`config.mk`:
```
export PLATFORM = asap7
export DESIGN_NAME = serial_paralelo_sync_flat
export DESIGN_NICKNAME = d
export VERILOG_FILES = /design/src/rtl/phy_pkg.sv /design/src/rtl/serial_paralelo_sync_if.sv /design/src/rtl/serial_paralelo_sync.sv /design/src/flat_wrapper.sv
export SDC_FILE = /design/constraint.sdc
export NUM_CORES = 1
export LEC_CHECK = 0
export BUFFER_PORTS_ARGS = -buffer_cell BUFx2_ASAP7_75t_R
export CORE_UTILIZATION = 52
export CORNER = TC
export CTS_CLUSTER_DIAMETER = 50
export DETAILED_ROUTE_END_ITERATION = 7
export PLACE_DENSITY_LB_ADDON = 0.1
export SLEW_MARGIN = 40
export SYNTH_ARGS = -nofsm -noshare
export SYNTH_HDL_FRONTEND = slang
export SYNTH_SLANG_ARGS = --single-unit
```
`constraint.sdc`:
```
# times in ps, capacitances in fF
create_clock -name clk_32f -period 270 [get_ports clk_32f]
set_input_delay 67.5 -clock clk_32f [delete_from_list [all_inputs] [get_ports clk_32f]]
set_output_delay 67.5 -clock clk_32f [all_outputs]
set_load 10 [all_outputs]
```
`src/rtl/phy_pkg.sv`:
```
// Shared PHY definitions: receiver FSM states and the default comma / idle
// symbols. The TX serializer imports the same constants so both ends agree.
package phy_pkg;

  // Receiver synchronisation states.
  typedef enum logic [1:0] {
    HUNT   = 2'd0,
    ALIGN  = 2'd1,
    LOCKED = 2'd2
  } state_t;

  // Default 8-bit alignment and idle symbols.
  localparam logic [7:0] COMMA_DEFAULT = 8'hBC;
  localparam logic [7:0] IDLE_DEFAULT  = 8'h7C;

endpackage

```
`src/rtl/serial_paralelo_sync_if.sv`:
```
// Bundle of the serial receiver's data-path signals.
//
// Handshake: there is no backpressure. valid_out is a one-cycle strobe that
// marks the cycle in which data_out and idle carry a newly aligned word; the
// consumer must take the word in that cycle. active is a level that is high
// only while the receiver is locked. state mirrors the receiver FSM.
interface serial_paralelo_sync_if #(
  parameter int WIDTH = 8
);
  import phy_pkg::*;

  logic             data_in;
  logic [WIDTH-1:0] data_out;
  logic             valid_out;
  logic             idle;
  logic             active;
  state_t           state;

  // Serial source side: drives the bit stream, observes the receiver.
  modport master (
    output data_in,
    input  data_out,
    input  valid_out,
    input  idle,
    input  active,
    input  state
  );

  // Receiver side.
  modport slave (
    input  data_in,
    output data_out,
    output valid_out,
    output idle,
    output active,
    output state
  );

endinterface

```
`src/rtl/serial_paralelo_sync.sv`:
```
// Serial-to-parallel receiver with comma-based word alignment.
// Shifts an MSB-first stream into sr every clock, hunts for the comma at any
// bit offset, locks after SYNC_CNT aligned commas and then emits one word per
// WIDTH clocks. LOSS_CNT commas seen off the word boundary drop the lock.
module serial_paralelo_sync
  import phy_pkg::*;
#(
  parameter int               WIDTH    = 8,
  parameter logic [WIDTH-1:0] COMMA    = WIDTH'(COMMA_DEFAULT),
  parameter logic [WIDTH-1:0] IDLE_SYM = WIDTH'(IDLE_DEFAULT),
  parameter int               SYNC_CNT = 4,
  parameter int               LOSS_CNT = 3
) (
  input  logic                  clk_32f,
  input  logic                  reset,
  serial_paralelo_sync_if.slave bus
);

  // Elaboration-time legality of the parameters.
  if (WIDTH < 4) begin : g_width_chk
    $error("serial_paralelo_sync: WIDTH must be >= 4");
  end
  if (SYNC_CNT < 1) begin : g_sync_chk
    $error("serial_paralelo_sync: SYNC_CNT must be >= 1");
  end
  if (LOSS_CNT < 1) begin : g_loss_chk
    $error("serial_paralelo_sync: LOSS_CNT must be >= 1");
  end

  localparam int PW = $clog2(WIDTH);
  localparam int AW = $clog2(SYNC_CNT + 1);
  localparam int LW = $clog2(LOSS_CNT + 1);

  localparam logic [PW-1:0] PH_LAST   = PW'(WIDTH - 1);
  localparam logic [AW-1:0] SYNC_LAST = AW'(SYNC_CNT);
  localparam logic [LW-1:0] LOSS_LAST = LW'(LOSS_CNT);

  logic [WIDTH-1:0] sr;
  logic [PW-1:0]    ph;
  logic [AW-1:0]    acnt;
  logic [LW-1:0]    mcnt;
  state_t           state_q;
  logic [WIDTH-1:0] data_out_q;
  logic             valid_out_q;
  logic             idle_q;
  logic             active_q;

  logic             is_comma;
  logic             is_idle;
  logic             at_boundary;
  logic [AW-1:0]    acnt_inc;
  logic [LW-1:0]    mcnt_inc;

  // One comma comparator shared by every state.
  assign is_comma    = (sr == COMMA);
  assign is_idle     = (sr == IDLE_SYM);
  // ph is 0 in the cycle where sr holds a complete aligned word.
  assign at_boundary = (ph == '0);
  assign acnt_inc    = acnt + AW'(1);
  assign mcnt_inc    = mcnt + LW'(1);

  // Shift register, phase tracking, sync FSM and registered outputs.
  always_ff @(posedge clk_32f or negedge reset) begin
    if (!reset) begin
      sr          <= '0;
      ph          <= '0;
      acnt        <= '0;
      mcnt        <= '0;
      state_q     <= HUNT;
      data_out_q  <= '0;
      valid_out_q <= 1'b0;
      idle_q      <= 1'b0;
      active_q    <= 1'b0;
    end else begin
      sr          <= {sr[WIDTH-2:0], bus.data_in};
      valid_out_q <= 1'b0;
      ph          <= (ph == PH_LAST) ? '0 : ph + PW'(1);

      unique case (state_q)
        HUNT: begin
          // Any offset may carry the comma; a hit defines the word phase,
          // so the next boundary falls exactly WIDTH cycles later.
          if (is_comma) begin
            ph   <= PW'(1);
            acnt <= AW'(1);
            if (SYNC_CNT == 1) begin
              state_q  <= LOCKED;
              active_q <= 1'b1;
            end else begin
              state_q <= ALIGN;
            end
          end
        end

        ALIGN: begin
          // Only boundary words count; anything but a comma restarts the hunt.
          if (at_boundary) begin
            if (is_comma) begin
              acnt <= acnt_inc;
              if (acnt_inc == SYNC_LAST) begin
                state_q  <= LOCKED;
                active_q <= 1'b1;
              end
            end else begin
              state_q <= HUNT;
              acnt    <= '0;
            end
          end
        end

        LOCKED: begin
          if (at_boundary) begin
            data_out_q  <= sr;
            valid_out_q <= 1'b1;
            idle_q      <= is_idle;
            if (is_comma) begin
              mcnt <= '0;
            end
          end else if (is_comma) begin
            // A comma off the boundary means the word phase has slipped.
            if (mcnt_inc == LOSS_LAST) begin
              state_q  <= HUNT;
              active_q <= 1'b0;
              idle_q   <= 1'b0;
              acnt     <= '0;
              mcnt     <= '0;
            end else begin
              mcnt <= mcnt_inc;
            end
          end
        end

        default: begin
          state_q <= HUNT;
        end
      endcase
    end
  end

  assign bus.data_out  = data_out_q;
  assign bus.valid_out = valid_out_q;
  assign bus.idle      = idle_q;
  assign bus.active    = active_q;
  assign bus.state     = state_q;

endmodule

```
`src/flat_wrapper.sv`:
```
// flat-port wrapper written by rule: the top's interface ports become plain ports
module serial_paralelo_sync_flat import phy_pkg::*;
#(
  parameter int               WIDTH    = 8,
  parameter logic [WIDTH-1:0] COMMA    = WIDTH'(COMMA_DEFAULT),
  parameter logic [WIDTH-1:0] IDLE_SYM = WIDTH'(IDLE_DEFAULT),
  parameter int               SYNC_CNT = 4,
  parameter int               LOSS_CNT = 3
)
  (clk_32f, reset, bus_data_in, bus_data_out, bus_valid_out, bus_idle, bus_active, bus_state);
  serial_paralelo_sync_if #(.WIDTH(WIDTH)) bus_i ();
  input  logic clk_32f;
  input  logic reset;
  input wire logic [$bits(bus_i.data_in)-1:0] bus_data_in;
  output wire logic [$bits(bus_i.data_out)-1:0] bus_data_out;
  output wire logic [$bits(bus_i.valid_out)-1:0] bus_valid_out;
  output wire logic [$bits(bus_i.idle)-1:0] bus_idle;
  output wire logic [$bits(bus_i.active)-1:0] bus_active;
  output wire logic [$bits(bus_i.state)-1:0] bus_state;
  assign bus_i.data_in = bus_data_in;
  assign bus_data_out = bus_i.data_out;
  assign bus_valid_out = bus_i.valid_out;
  assign bus_idle = bus_i.idle;
  assign bus_active = bus_i.active;
  assign bus_state = bus_i.state;
  serial_paralelo_sync #(.WIDTH(WIDTH), .COMMA(COMMA), .IDLE_SYM(IDLE_SYM), .SYNC_CNT(SYNC_CNT), .LOSS_CNT(LOSS_CNT)) u_core (.clk_32f(clk_32f), .reset(reset), .bus(bus_i));
endmodule
```
`asap7_excerpts/config.mk`:
```
# From asap7/config.mk (excerpt)
# The design's config.mk overrides what is set with ?=.
export DONT_USE_CELLS          = *x1p*_ASAP7* *xp*_ASAP7*
export DONT_USE_CELLS          += SDF* ICG*
export IO_PLACER_H             ?= M4
export IO_PLACER_V             ?= M5
export MIN_ROUTING_LAYER       ?= M2
export MIN_CLK_ROUTING_LAYER   ?= M4
export MAX_ROUTING_LAYER       ?= M7
```
`asap7_excerpts/tech.lef`:
```
# From asap7/lef/asap7_tech_1x_201209.lef (excerpt)
LAYER M1
  TYPE ROUTING ;
  DIRECTION VERTICAL ;
  PITCH 0.036 ;
  WIDTH 0.018 ;
END M1
LAYER M2
  TYPE ROUTING ;
  DIRECTION HORIZONTAL ;
  WIDTH 0.018 ;
  PITCH 0.045 0.036 ;
END M2
LAYER M3
  TYPE ROUTING ;
  DIRECTION VERTICAL ;
  PITCH 0.036 ;
  WIDTH 0.018 ;
END M3
LAYER M4
  TYPE ROUTING ;
  DIRECTION HORIZONTAL ;
  PITCH 0.048 ;
  WIDTH 0.024 ;
END M4
LAYER M5
  TYPE ROUTING ;
  DIRECTION VERTICAL ;
  PITCH 0.048 ;
  WIDTH 0.024 ;
END M5
LAYER M6
  TYPE ROUTING ;
  DIRECTION HORIZONTAL ;
  PITCH 0.064 ;
  WIDTH 0.032 ;
END M6
LAYER M7
  TYPE ROUTING ;
  DIRECTION VERTICAL ;
  PITCH 0.064 ;
  WIDTH 0.032 ;
  TYPE ROUTING ;
  DIRECTION VERTICAL ;
END M7
# From asap7/lef/asap7sc7p5t_28_R_1x_220121a.lef (excerpt)
SITE asap7sc7p5t
  CLASS CORE ;
  SIZE 0.054 BY 0.270 ;
END asap7sc7p5t
```
`asap7_excerpts/setRC.tcl`:
```
# From asap7/setRC.tcl (excerpt)
# kohm/um and fF/um, for estimates until the routed wires are extracted.
set_layer_rc -layer M2 -resistance 4.62311E-02 -capacitance 1.84542E-01
set_layer_rc -layer M3 -resistance 3.63251E-02 -capacitance 1.53955E-01
set_layer_rc -layer M4 -resistance 2.03083E-02 -capacitance 1.89434E-01
set_layer_rc -layer M5 -resistance 1.93005E-02 -capacitance 1.71593E-01
set_layer_rc -layer M6 -resistance 1.18619E-02 -capacitance 1.76146E-01
set_layer_rc -layer M7 -resistance 1.25311E-02 -capacitance 1.47030E-01
set_wire_rc -signal -resistance 3.23151E-02 -capacitance 1.73323E-01
set_wire_rc -clock -resistance 5.13971E-02 -capacitance 1.44549E-01
```
`asap7_excerpts/cells.lib`:
```
/* Parts of the Liberty data used for synthesis and timing (excerpt, values as in the source).
   Cells: for some kinds of gate, the type with the most total area after synthesis. It also covers
   part of the worst setup path after layout. Some of that path's arcs have their delay table, with
   only the index points near the path's slews and loads. Where several tables fit an arc's edges,
   the slowest sets its delay; tables that set no delay on this path are left out. Further tables
   are examples, with their first few index points only. Units and nominal conditions, the same in
   each file, are given once. Everything else is left out. */
/* asap7/lib/NLDM/asap7sc7p5t_INVBUF_RVT_TT_nldm_220122.lib.gz */
library (asap7sc7p5t_INVBUF_RVT_TT_nldm_211120) {
  delay_model : table_lookup;
  capacitive_load_unit (1,ff);
  leakage_power_unit : "1pW";
  time_unit : "1ps";
  voltage_unit : "1V";
  nom_temperature : 25;
  nom_voltage : 0.7;
  operating_conditions (PVT_0P7V_25C) {
    process : 1;
    temperature : 25;
    voltage : 0.7;
  }
  cell (INVx1_ASAP7_75t_R) {
    area : 0.04374;
    leakage_power () {
      value : 51.1588;
    }
    pin (Y) {
      direction : output;
      function : "!A";
    }
    pin (A) {
      direction : input;
      capacitance : 0.619928;
    }
  }
}
/* asap7/lib/NLDM/asap7sc7p5t_OA_RVT_TT_nldm_211120.lib.gz */
library (asap7sc7p5t_OA_RVT_TT_nldm_211120) {
  lu_table_template (delay_template_7x7_x1) {
    variable_1 : input_net_transition;
    variable_2 : total_output_net_capacitance;
  }
  power_lut_template (power_template_7x7_x1) {
    variable_1 : input_transition_time;
    variable_2 : total_output_net_capacitance;
  }
  cell (OA211x2_ASAP7_75t_R) {
    area : 0.11664;
    pin (Y) {
      direction : output;
      function : "(A1 * B * C) + (A2 * B * C)";
      timing () {
        related_pin : "C";
        timing_sense : positive_unate;
        timing_type : combinational;
        when : "(A1 * A2 * B)";
        cell_fall (delay_template_7x7_x1) {
          index_1 ("10, 20");
          index_2 ("1.44, 2.88");
          values ( \
            "38.6479, 42.7264", \
            "42.104, 46.1781" \
          );
        }
      }
    }
    pin (A1) {
      direction : input;
      capacitance : 0.488092;
    }
    pin (A2) {
      direction : input;
      capacitance : 0.516908;
    }
    pin (B) {
      direction : input;
      capacitance : 0.393812;
    }
    pin (C) {
      direction : input;
      capacitance : 0.404454;
    }
  }
  cell (OA21x2_ASAP7_75t_R) {
    area : 0.10206;
    leakage_power () {
      value : 177.822;
    }
    pin (Y) {
      direction : output;
      function : "(A1 * B) + (A2 * B)";
      internal_power () {
        related_pin : "B";
        when : "(!A1 * A2)";
        rise_power (power_template_7x7_x1) {
          index_1 ("5, 10, 20");
          index_2 ("1.44, 2.88");
          values ( \
            "0.171632, 0.179926", \
            "0.167973, 0.176017", \
            "0.163838, 0.167562" \
          );
        }
      }
    }
    pin (A1) {
      direction : input;
      capacitance : 0.554684;
    }
    pin (A2) {
      direction : input;
      capacitance : 0.584891;
    }
    pin (B) {
      direction : input;
      capacitance : 0.572654;
    }
  }
}
/* asap7/lib/NLDM/asap7sc7p5t_SEQ_RVT_TT_nldm_220123.lib */
library (asap7sc7p5t_SEQ_RVT_TT_nldm_220123) {
  lu_table_template (delay_template_7x7) {
    variable_1 : input_net_transition;
    variable_2 : total_output_net_capacitance;
  }
  power_lut_template (passive_power_template_7x1) {
    variable_1 : input_transition_time;
  }
  cell (DFFASRHQNx1_ASAP7_75t_R) {
    area : 0.37908;
    leakage_power () {
      value : 288.555;
    }
    pin (QN) {
      direction : output;
      function : "IQN";
      timing () {
        related_pin : "CLK";
        timing_sense : non_unate;
        timing_type : rising_edge;
        cell_fall (delay_template_7x7) {
          index_1 ("10, 20, 40");
          index_2 ("1.44, 2.88");
          values ( \
            "59.8579, 68.9454", \
            "63.2169, 72.3062", \
            "68.8819, 77.9739" \
          );
        }
      }
    }
    pin (CLK) {
      direction : input;
      capacitance : 0.462899;
      internal_power () {
        when : "(!D * !RESETN * !SETN * !QN)";
        rise_power (passive_power_template_7x1) {
          index_1 ("5, 10, 20");
          values ( \
            "0.267014, 0.264108, 0.259228" \
          );
        }
      }
    }
    pin (D) {
      direction : input;
      capacitance : 0.561679;
    }
    pin (RESETN) {
      direction : input;
      capacitance : 0.73979;
    }
    pin (SETN) {
      direction : input;
      capacitance : 1.07945;
    }
    ff (IQN,IQNN) {
      clear : "!SETN";
      clocked_on : "CLK";
      next_state : "!D";
      preset : "!RESETN";
    }
  }
}
/* asap7/lib/NLDM/asap7sc7p5t_SIMPLE_RVT_TT_nldm_211120.lib.gz */
library (asap7sc7p5t_SIMPLE_RVT_TT_nldm_211120) {
  lu_table_template (delay_template_7x7_x1) {
    variable_1 : input_net_transition;
    variable_2 : total_output_net_capacitance;
  }
  cell (NAND2x1_ASAP7_75t_R) {
    area : 0.08748;
    leakage_power () {
      value : 91.2355;
    }
    pin (Y) {
      direction : output;
      function : "(!A) + (!B)";
    }
    pin (A) {
      direction : input;
      capacitance : 0.990183;
    }
    pin (B) {
      direction : input;
      capacitance : 0.990331;
    }
  }
  cell (NOR2x1_ASAP7_75t_R) {
    area : 0.08748;
    leakage_power () {
      value : 82.0628;
    }
    pin (Y) {
      direction : output;
      function : "(!A * !B)";
    }
    pin (A) {
      direction : input;
      capacitance : 1.00136;
    }
    pin (B) {
      direction : input;
      capacitance : 1.01718;
    }
  }
  cell (OR2x2_ASAP7_75t_R) {
    area : 0.08748;
    pin (Y) {
      direction : output;
      function : "(A) + (B)";
      timing () {
        related_pin : "B";
        timing_sense : positive_unate;
        timing_type : combinational;
        cell_fall (delay_template_7x7_x1) {
          index_1 ("5, 10, 20, 40, 80");
          index_2 ("1.44, 2.88");
          values ( \
            "22.7402, 26.1801", \
            "24.0987, 27.5225", \
            "27.3217, 30.7461", \
            "33.2661, 36.7419", \
            "41.655, 45.286" \
          );
        }
      }
    }
    pin (A) {
      direction : input;
      capacitance : 0.506717;
    }
    pin (B) {
      direction : input;
      capacitance : 0.520764;
    }
  }
  cell (OR5x1_ASAP7_75t_R) {
    area : 0.11664;
    pin (Y) {
      direction : output;
      function : "(A) + (B) + (C) + (D) + (E)";
      timing () {
        related_pin : "A";
        timing_sense : positive_unate;
        timing_type : combinational;
        cell_fall (delay_template_7x7_x1) {
          index_1 ("5, 10");
          index_2 ("2.88, 5.76, 11.52");
          values ( \
            "48.6272, 60.4878, 81.0012", \
            "49.4016, 61.2732, 81.7868" \
          );
        }
      }
    }
    pin (A) {
      direction : input;
      capacitance : 0.516661;
    }
    pin (B) {
      direction : input;
      capacitance : 0.469667;
    }
    pin (C) {
      direction : input;
      capacitance : 0.468006;
    }
    pin (D) {
      direction : input;
      capacitance : 0.468636;
    }
    pin (E) {
      direction : input;
      capacitance : 0.505944;
    }
  }
}
```
# Word level (Yosys, flattened, before mapping)
# Cells that the tools add are included.
# W data, S select, Z words.
dict set report op_classes {
  addsub 3
  muxes 32
  reduce_logical 12
  n_eq_ne 15
}
# op count
set op_table {}
lappend op_table {{$mux W3} 9}
lappend op_table {{$mux W2} 11}
lappend op_table {{$ne A2 B1 Y1 const B} 6}
lappend op_table {{$reduce_and A6 Y1} 2}
lappend op_table {{$mux W1} 9}
lappend op_table {{$pmux W3 S3} 1}
lappend op_table {{$eq A8 B7 Y1 const B} 1}
lappend op_table {{$eq A8 B8 Y1 const B} 1}
lappend op_table {{$reduce_and A7 Y1} 1}
lappend op_table {{$add A3 B1 Y3 const B} 2}
lappend op_table {{$eq A3 B3 Y1 const B} 2}
lappend op_table {{$pmux W2 S3} 1}
lappend op_table {{$reduce_bool A2 Y1} 3}
lappend op_table {{$eq A2 B2 Y1 const B} 2}
lappend op_table {{$reduce_and A2 Y1} 2}
lappend op_table {{$logic_not A3 Y1} 1}
lappend op_table {{$ne A3 B3 Y1 const B} 1}
lappend op_table {{$reduce_and A3 Y1} 1}
lappend op_table {{$reduce_bool A3 Y1} 1}
lappend op_table {{$add A2 B1 Y2 const B} 1}
lappend op_table {{$eq A2 B1 Y1 const B} 1}
lappend op_table {{$logic_not A2 Y1} 1}
lappend op_table {{$ne A2 B2 Y1 const B} 1}
lappend op_table {{$pmux W1 S2} 1}
dict set report totals {
  inputBits 3
  regBits 29
  output_inout_bits 13
}

# Depth between registers and ports, before layout
dict set report logic_depth {
  ltp_word 6
  mapped_depth 7
}

# Least setup slack after synthesis
# Ideal clock, no wire load.
dict set report synth_timing {
  kind {reg2reg}
  from {reg u_core.state_q[1], in the netlist u_core.bus.state[1]}
  to {reg u_core.data_out_q[1], in the netlist u_core.bus.data_out[1]}
  t_arrival_ps 257.4
  path_slack_ps -7.4
  stages_incl_launch_ff 8
  path_buffers 1
  setup_ps 20.0
  cell_sequence {DFFASRHQNx1 INVx2 AND2x2 NAND2x1 INVx2 BUFx2 NAND2x1 OA21x2}
}
dict set report synth_between {
  elab_chain_len 2
}
# element line_no
set synth_lines {}
lappend synth_lines {{start, declared} serial_paralelo_sync.sv:42} ;# state_t state_q;
lappend synth_lines {{start signal, assigned} serial_paralelo_sync.sv:69} ;# state_q <= HUNT;
lappend synth_lines {{start signal, assigned} serial_paralelo_sync.sv:87} ;# state_q <= LOCKED;
lappend synth_lines {{start signal, assigned} serial_paralelo_sync.sv:90} ;# state_q <= ALIGN;
lappend synth_lines {{$eq A2 B2 Y1} serial_paralelo_sync.sv:79} ;# unique case (state_q)
lappend synth_lines {{$reduce_and A2 Y1 (no line)} --}
lappend synth_lines {{end signal, assigned} serial_paralelo_sync.sv:113} ;# data_out_q <= sr;
lappend synth_lines {{end, declared} serial_paralelo_sync.sv:43} ;# logic [WIDTH-1:0] data_out_q;
# Every way passes these cells.
# A chain may end at the register's enable or synchronous reset.

# Final worst setup path
dict set report layout_timing {
  from {reg u_core.sr[2]}
  to {reg u_core.acnt[0]}
}
dict set report layout_between {
  elab_chain_len 4
}
# element line_no
set layout_lines {}
lappend layout_lines {{start, declared} serial_paralelo_sync.sv:38} ;# logic [WIDTH-1:0] sr;
lappend layout_lines {{start signal, assigned} serial_paralelo_sync.sv:75} ;# sr <= {sr[WIDTH-2:0], bus.data_in};
lappend layout_lines {{$eq A8 B8 Y1 *} serial_paralelo_sync.sv:55} ;# assign is_comma = (sr == COMMA);
lappend layout_lines {{$mux W3} serial_paralelo_sync.sv:98} ;# if (is_comma) begin
lappend layout_lines {{$mux W3} serial_paralelo_sync.sv:97} ;# if (at_boundary) begin
lappend layout_lines {{$pmux W3 S3} serial_paralelo_sync.sv:79}
lappend layout_lines {{end signal, assigned} serial_paralelo_sync.sv:99} ;# acnt <= acnt_inc;
lappend layout_lines {{end, declared} serial_paralelo_sync.sv:40} ;# logic [AW-1:0] acnt;
# Every way passes the cells marked *; elsewhere a longest branch is shown, timed or not. The select of a mux whose other input is x is not followed.

# Cells and area after synthesis, for the excerpt's cell types
# cell_type count total_area_um2
set synth_cells_by_type {}
lappend synth_cells_by_type {DFFASRHQNx1 29 10.993}
lappend synth_cells_by_type {OA21x2 12 1.225}
lappend synth_cells_by_type {INVx1 27 1.181}
lappend synth_cells_by_type {NAND2x1 13 1.137}
lappend synth_cells_by_type {NOR2x1 7 0.612}
lappend synth_cells_by_type {OR2x2 4 0.350}
lappend synth_cells_by_type {OA211x2 2 0.233}
lappend synth_cells_by_type {OR5x1 2 0.233}
lappend synth_cells_by_type {{other types (17)} 33 3.353}
lappend synth_cells_by_type {{all cells} 129 19.318}

# Slew, load and delay along the final worst setup path
# Extracted parasitics: loads include the wires, and delays are computed at the effective capacitance, not at the whole load.
dict set report layout_path_start {
  kind {reg2reg}
  launch_clk_at_ps 50.7
}
# cell_type arc edges input_wire_delay_ps input_transition_ps load_cap_fF arc_delay_ps
set layout_arcs {}
lappend layout_arcs {DFFASRHQNx1 {CLK -> QN} {rise -> fall} 0.0 28.7 1.49 66.0}
lappend layout_arcs {OR2x2 {B -> Y} {fall -> fall} 0.2 28.1 0.57 27.7}
lappend layout_arcs {OR5x1 {A -> Y} {fall -> fall} 0.0 8.6 5.48 59.4}
lappend layout_arcs {OR4x1 {B -> Y} {fall -> fall} 0.5 50.9 1.43 48.1}
lappend layout_arcs {OR2x2 {B -> Y} {fall -> fall} 0.1 19.7 1.44 27.2}
lappend layout_arcs {OA211x2 {C -> Y} {fall -> fall} 0.2 11.2 0.63 36.8}
dict set report layout_path_end {
  t_arrival_ps 316.9
  required_ps 315.1
  path_slack_ps -1.7
}

==> impl_metrics.toml <==
[timing]
period_share_pct = 101
finalMaxSlewViolations = 0
skew_ps = 4.66
min_period_ps = 272
hold_violations = 0
fmaxAchievable_mhz = 3680
holdWs_ps = 14.5
setup_viol = 1
setup_slack_ps = -1.74
fin_setup_tns_ps = -1.74
worst_slew_pin_slew_ps = 123
rsz0062_at_grt = "yes"
slew_headroom_pct = 61.5

[worst_setup_path]
r2r_setup_slack_ps = -2
endpoint_kind = "register"
crit_top_cell = "OR2x2"
cp.required_ps = 315
crit_slowest_cell = "DFFASRHQNx1"
start_kind = "register"
worstSetupPathType = "register to register"
critical_path.max_fanout = 6
path_cells = "OR2x2 > OR5x1 > OR4x1 > OR2x2 > OA211x2"
critical_path.max_stage_delay_ps = 66
cp_data_arrival_time_ps = 317

[floorplanning]
start_util_pct = 53.8
die_x_um = 8.10
num_rows = 22
die_area_um2 = 65.5
coreArea_um2 = 35.9
io-pin-count = 16
die_h_um = 8.10

[power_and_ir_drop]
ir_drop_mv = 2.79
powerDensity_nw_per_um2 = 9860
power.leakage_uw = 0.0186

[worst_hold_path]
worst_hold_path_type = "input pin to register"

[yosys]
synthTopCellsByArea = "DFFASRHQNx1, OA21x2, INVx1, NAND2x1, NOR2x1"
synth_comb_area_leader = "simple AND/OR/NAND/NOR gates"
synth_top_cell_area_share_pct = 56.9
synthDistinctLibCells = 25
ys_seq_area_share_pct = 56.9
ys_warn_count = 1
synth_commonest_cells = "DFFASRHQNx1, INVx1, NAND2x1"
yosysMostFrequentCell = "DFFASRHQNx1"
synth_cells = 129
synth-compound-area-share_pct = 14.4
synth_adder_area_share_pct = 0
avgSynthCellArea_um2 = 0.150
synth.cell_area_um2 = 19.3
ys_ff_latch = 29
yosysTopAreaCell = "DFFASRHQNx1"
synth_flop_cell = "DFFASRHQNx1"
async_flop_share_pct = 100
yosys.area_share.simple_pct = 18.9
synthXorXnorAreaFrac_pct = 1.66

[detailed_routing]
wl_per_cell_um = 1.32
drt_iter0_drc = 15
wl_um = 307
dr.pass1.iters = 2
vias = 1278
vias_per_cell = 5.51
ant_nets = 0
drc_errors = 0

[final_layout]
layoutNonFillerInstCount = 232
syn_to_final_growth_pct = 28.4
fin_nets = 190
diodes = 0
stdcell_area_um2 = 24.8
layout-drive-gt1-share_pct = 35.1

[clock_tree]
clock_path_buffers = 2
insertion_delay_ps = 51
cts_made_buffers = 5
cts.sinks = 29
cts_tree = "done"
cts_hold_buf = 0
cts_root_buffer = "BUFx2"
clk_pin_slew_ps = 29
htree_levels = 2

[global_route]
grt_usage_pct = 6.29
grt_overflow = 0
grt_pass1_wl_um = 516
grt_start_max_net_pins = 30
use_m4_pct = 2.50
m2_usage_pct = 13.0
grt_pass1_vias = 1200
grt_use_m3_pct = 12.1
busiest_layer = "M2"

[outcome]
violations = "setup timing"
outcome = "complete, but fails checks"

[placement]
globalplace.congestion = 0.474
post_dp_cell_area_um2 = 23.5
hpwl_um = 217
io_buffers = 15
dp_slack_ps = 1.45
dp.cells = 222

[job]
maxCapViolCount = 0
-- power by group --
part | internal (uW) | leakage (uW) | total, uW | switching [uW]
Clock | 58.7 | 0.00113 | 102 | 43.0
Sequential | 94.3 | 0.00454 | 101 | 7.13
Combinational | 20.7 | 0.0129 | 41.5 | 20.8
Total | 174 | 0.0186 | 245 | 70.9
-- worst paths after layout --
path / from / endpoint / cells past startpoint
setup / recovery: u_core.sr[2] / u_core.acnt[0] / 5
hold / removal: bus_data_in / u_core.sr[0] / 1
setup reg to reg: u_core.sr[2] / u_core.acnt[0] / 5
hold reg to reg: u_core.sr[1] / u_core.sr[2] / 1
max in group asynchronous: reset / u_core.bus.data_out[2] / 1
min in group asynchronous: reset / u_core.bus.data_out[7] / 1
-- critical path, delay by kind of cell, from the launching register on --
family | cells | cell delay [ps]
flops | 1 | 66
simple gates | 4 | 162
compound gates | 1 | 37
-- placed cells by master, fill, tap and decap left out --
cell type | netlist | routed
AND4x1 | 2 | 2
OAI21x1 | 1 | 1
BUFx8 | 0 | 2
NOR2x2 | 0 | 1
BUFx2 | 1 | 20
AOI21x1 | 1 | 1
INVx2 | 3 | 2
NOR2x1 | 7 | 6
TIEHIx1 | 1 | 29
INVx1 | 27 | 27
AND3x2 | 0 | 1
OA31x2 | 1 | 1
OA211x2 | 2 | 2
OA21x2 | 12 | 12
NAND2x1 | 13 | 13
XNOR2x2 | 2 | 2
OR3x1 | 2 | 2
DFFASRHQNx1 | 29 | 29
OR5x1 | 2 | 2
AND2x2 | 4 | 4
OR4x1 | 3 | 3
INVx3 | 0 | 1
AO32x1 | 2 | 2
AND3x1 | 2 | 1
BUFx3 | 1 | 10
OR2x2 | 4 | 4
AND5x2 | 0 | 1
BUFx10 | 0 | 1
AO22x2 | 2 | 2
AO21x1 | 4 | 4
-- sequential cells by signal (all words and copies together), names as in the netlist --
register,flops
u_core.bus.state,2
u_core.bus.active,1
u_core.bus.valid_out,1
u_core.mcnt,2
u_core.bus.data_out,8
u_core.sr,8
u_core.acnt,3
u_core.bus.idle,1
u_core.ph,3
-- what timing repair did --
item | in CTS | in global routing
gates resized for setup | 1 | 2
pin swaps | 0 | 1
setup buffers | 0 | 2
setup endpoints to repair | 2 | 4
-- routing by layer --
metal | wire [um] | part of all wire, %
M2 | 118 | 38
M3 | 152 | 50
M4 | 24 | 7.8
M5 | 11 | 3.6
M6 | 0 | 0
M7 | 0 | 0
-- kinds of logic (layout without fill, tap and decap cells) --
logic type,after synthesis,in the layout
xor+xnor,2,2
buf+inv,32,63
other cells,1,29
compound gates,25,25
simple gates,40,40
flops,29,29
-- layout make-up --
cell class | count | area (um^2)
flip-flops and latches | 29 | 11.0
well taps | 44 | 1.28
tie cells | 29 | 1.27
repair buffers | 25 | 1.97
multi-input cells | 67 | 7.01
clock buffers | 8 | 0.919
inverters | 30 | 1.37
fillers | 189 | 11.1
-- stage by stage --
step	utilization, %	total power (uW)
finish	69.1	245
global route	69.1	253
CTS	68.1	245
detailed placement	65.3	144
global placement	65.3	143
floorplan	-	135
Power figures use the tool's default switching activity.
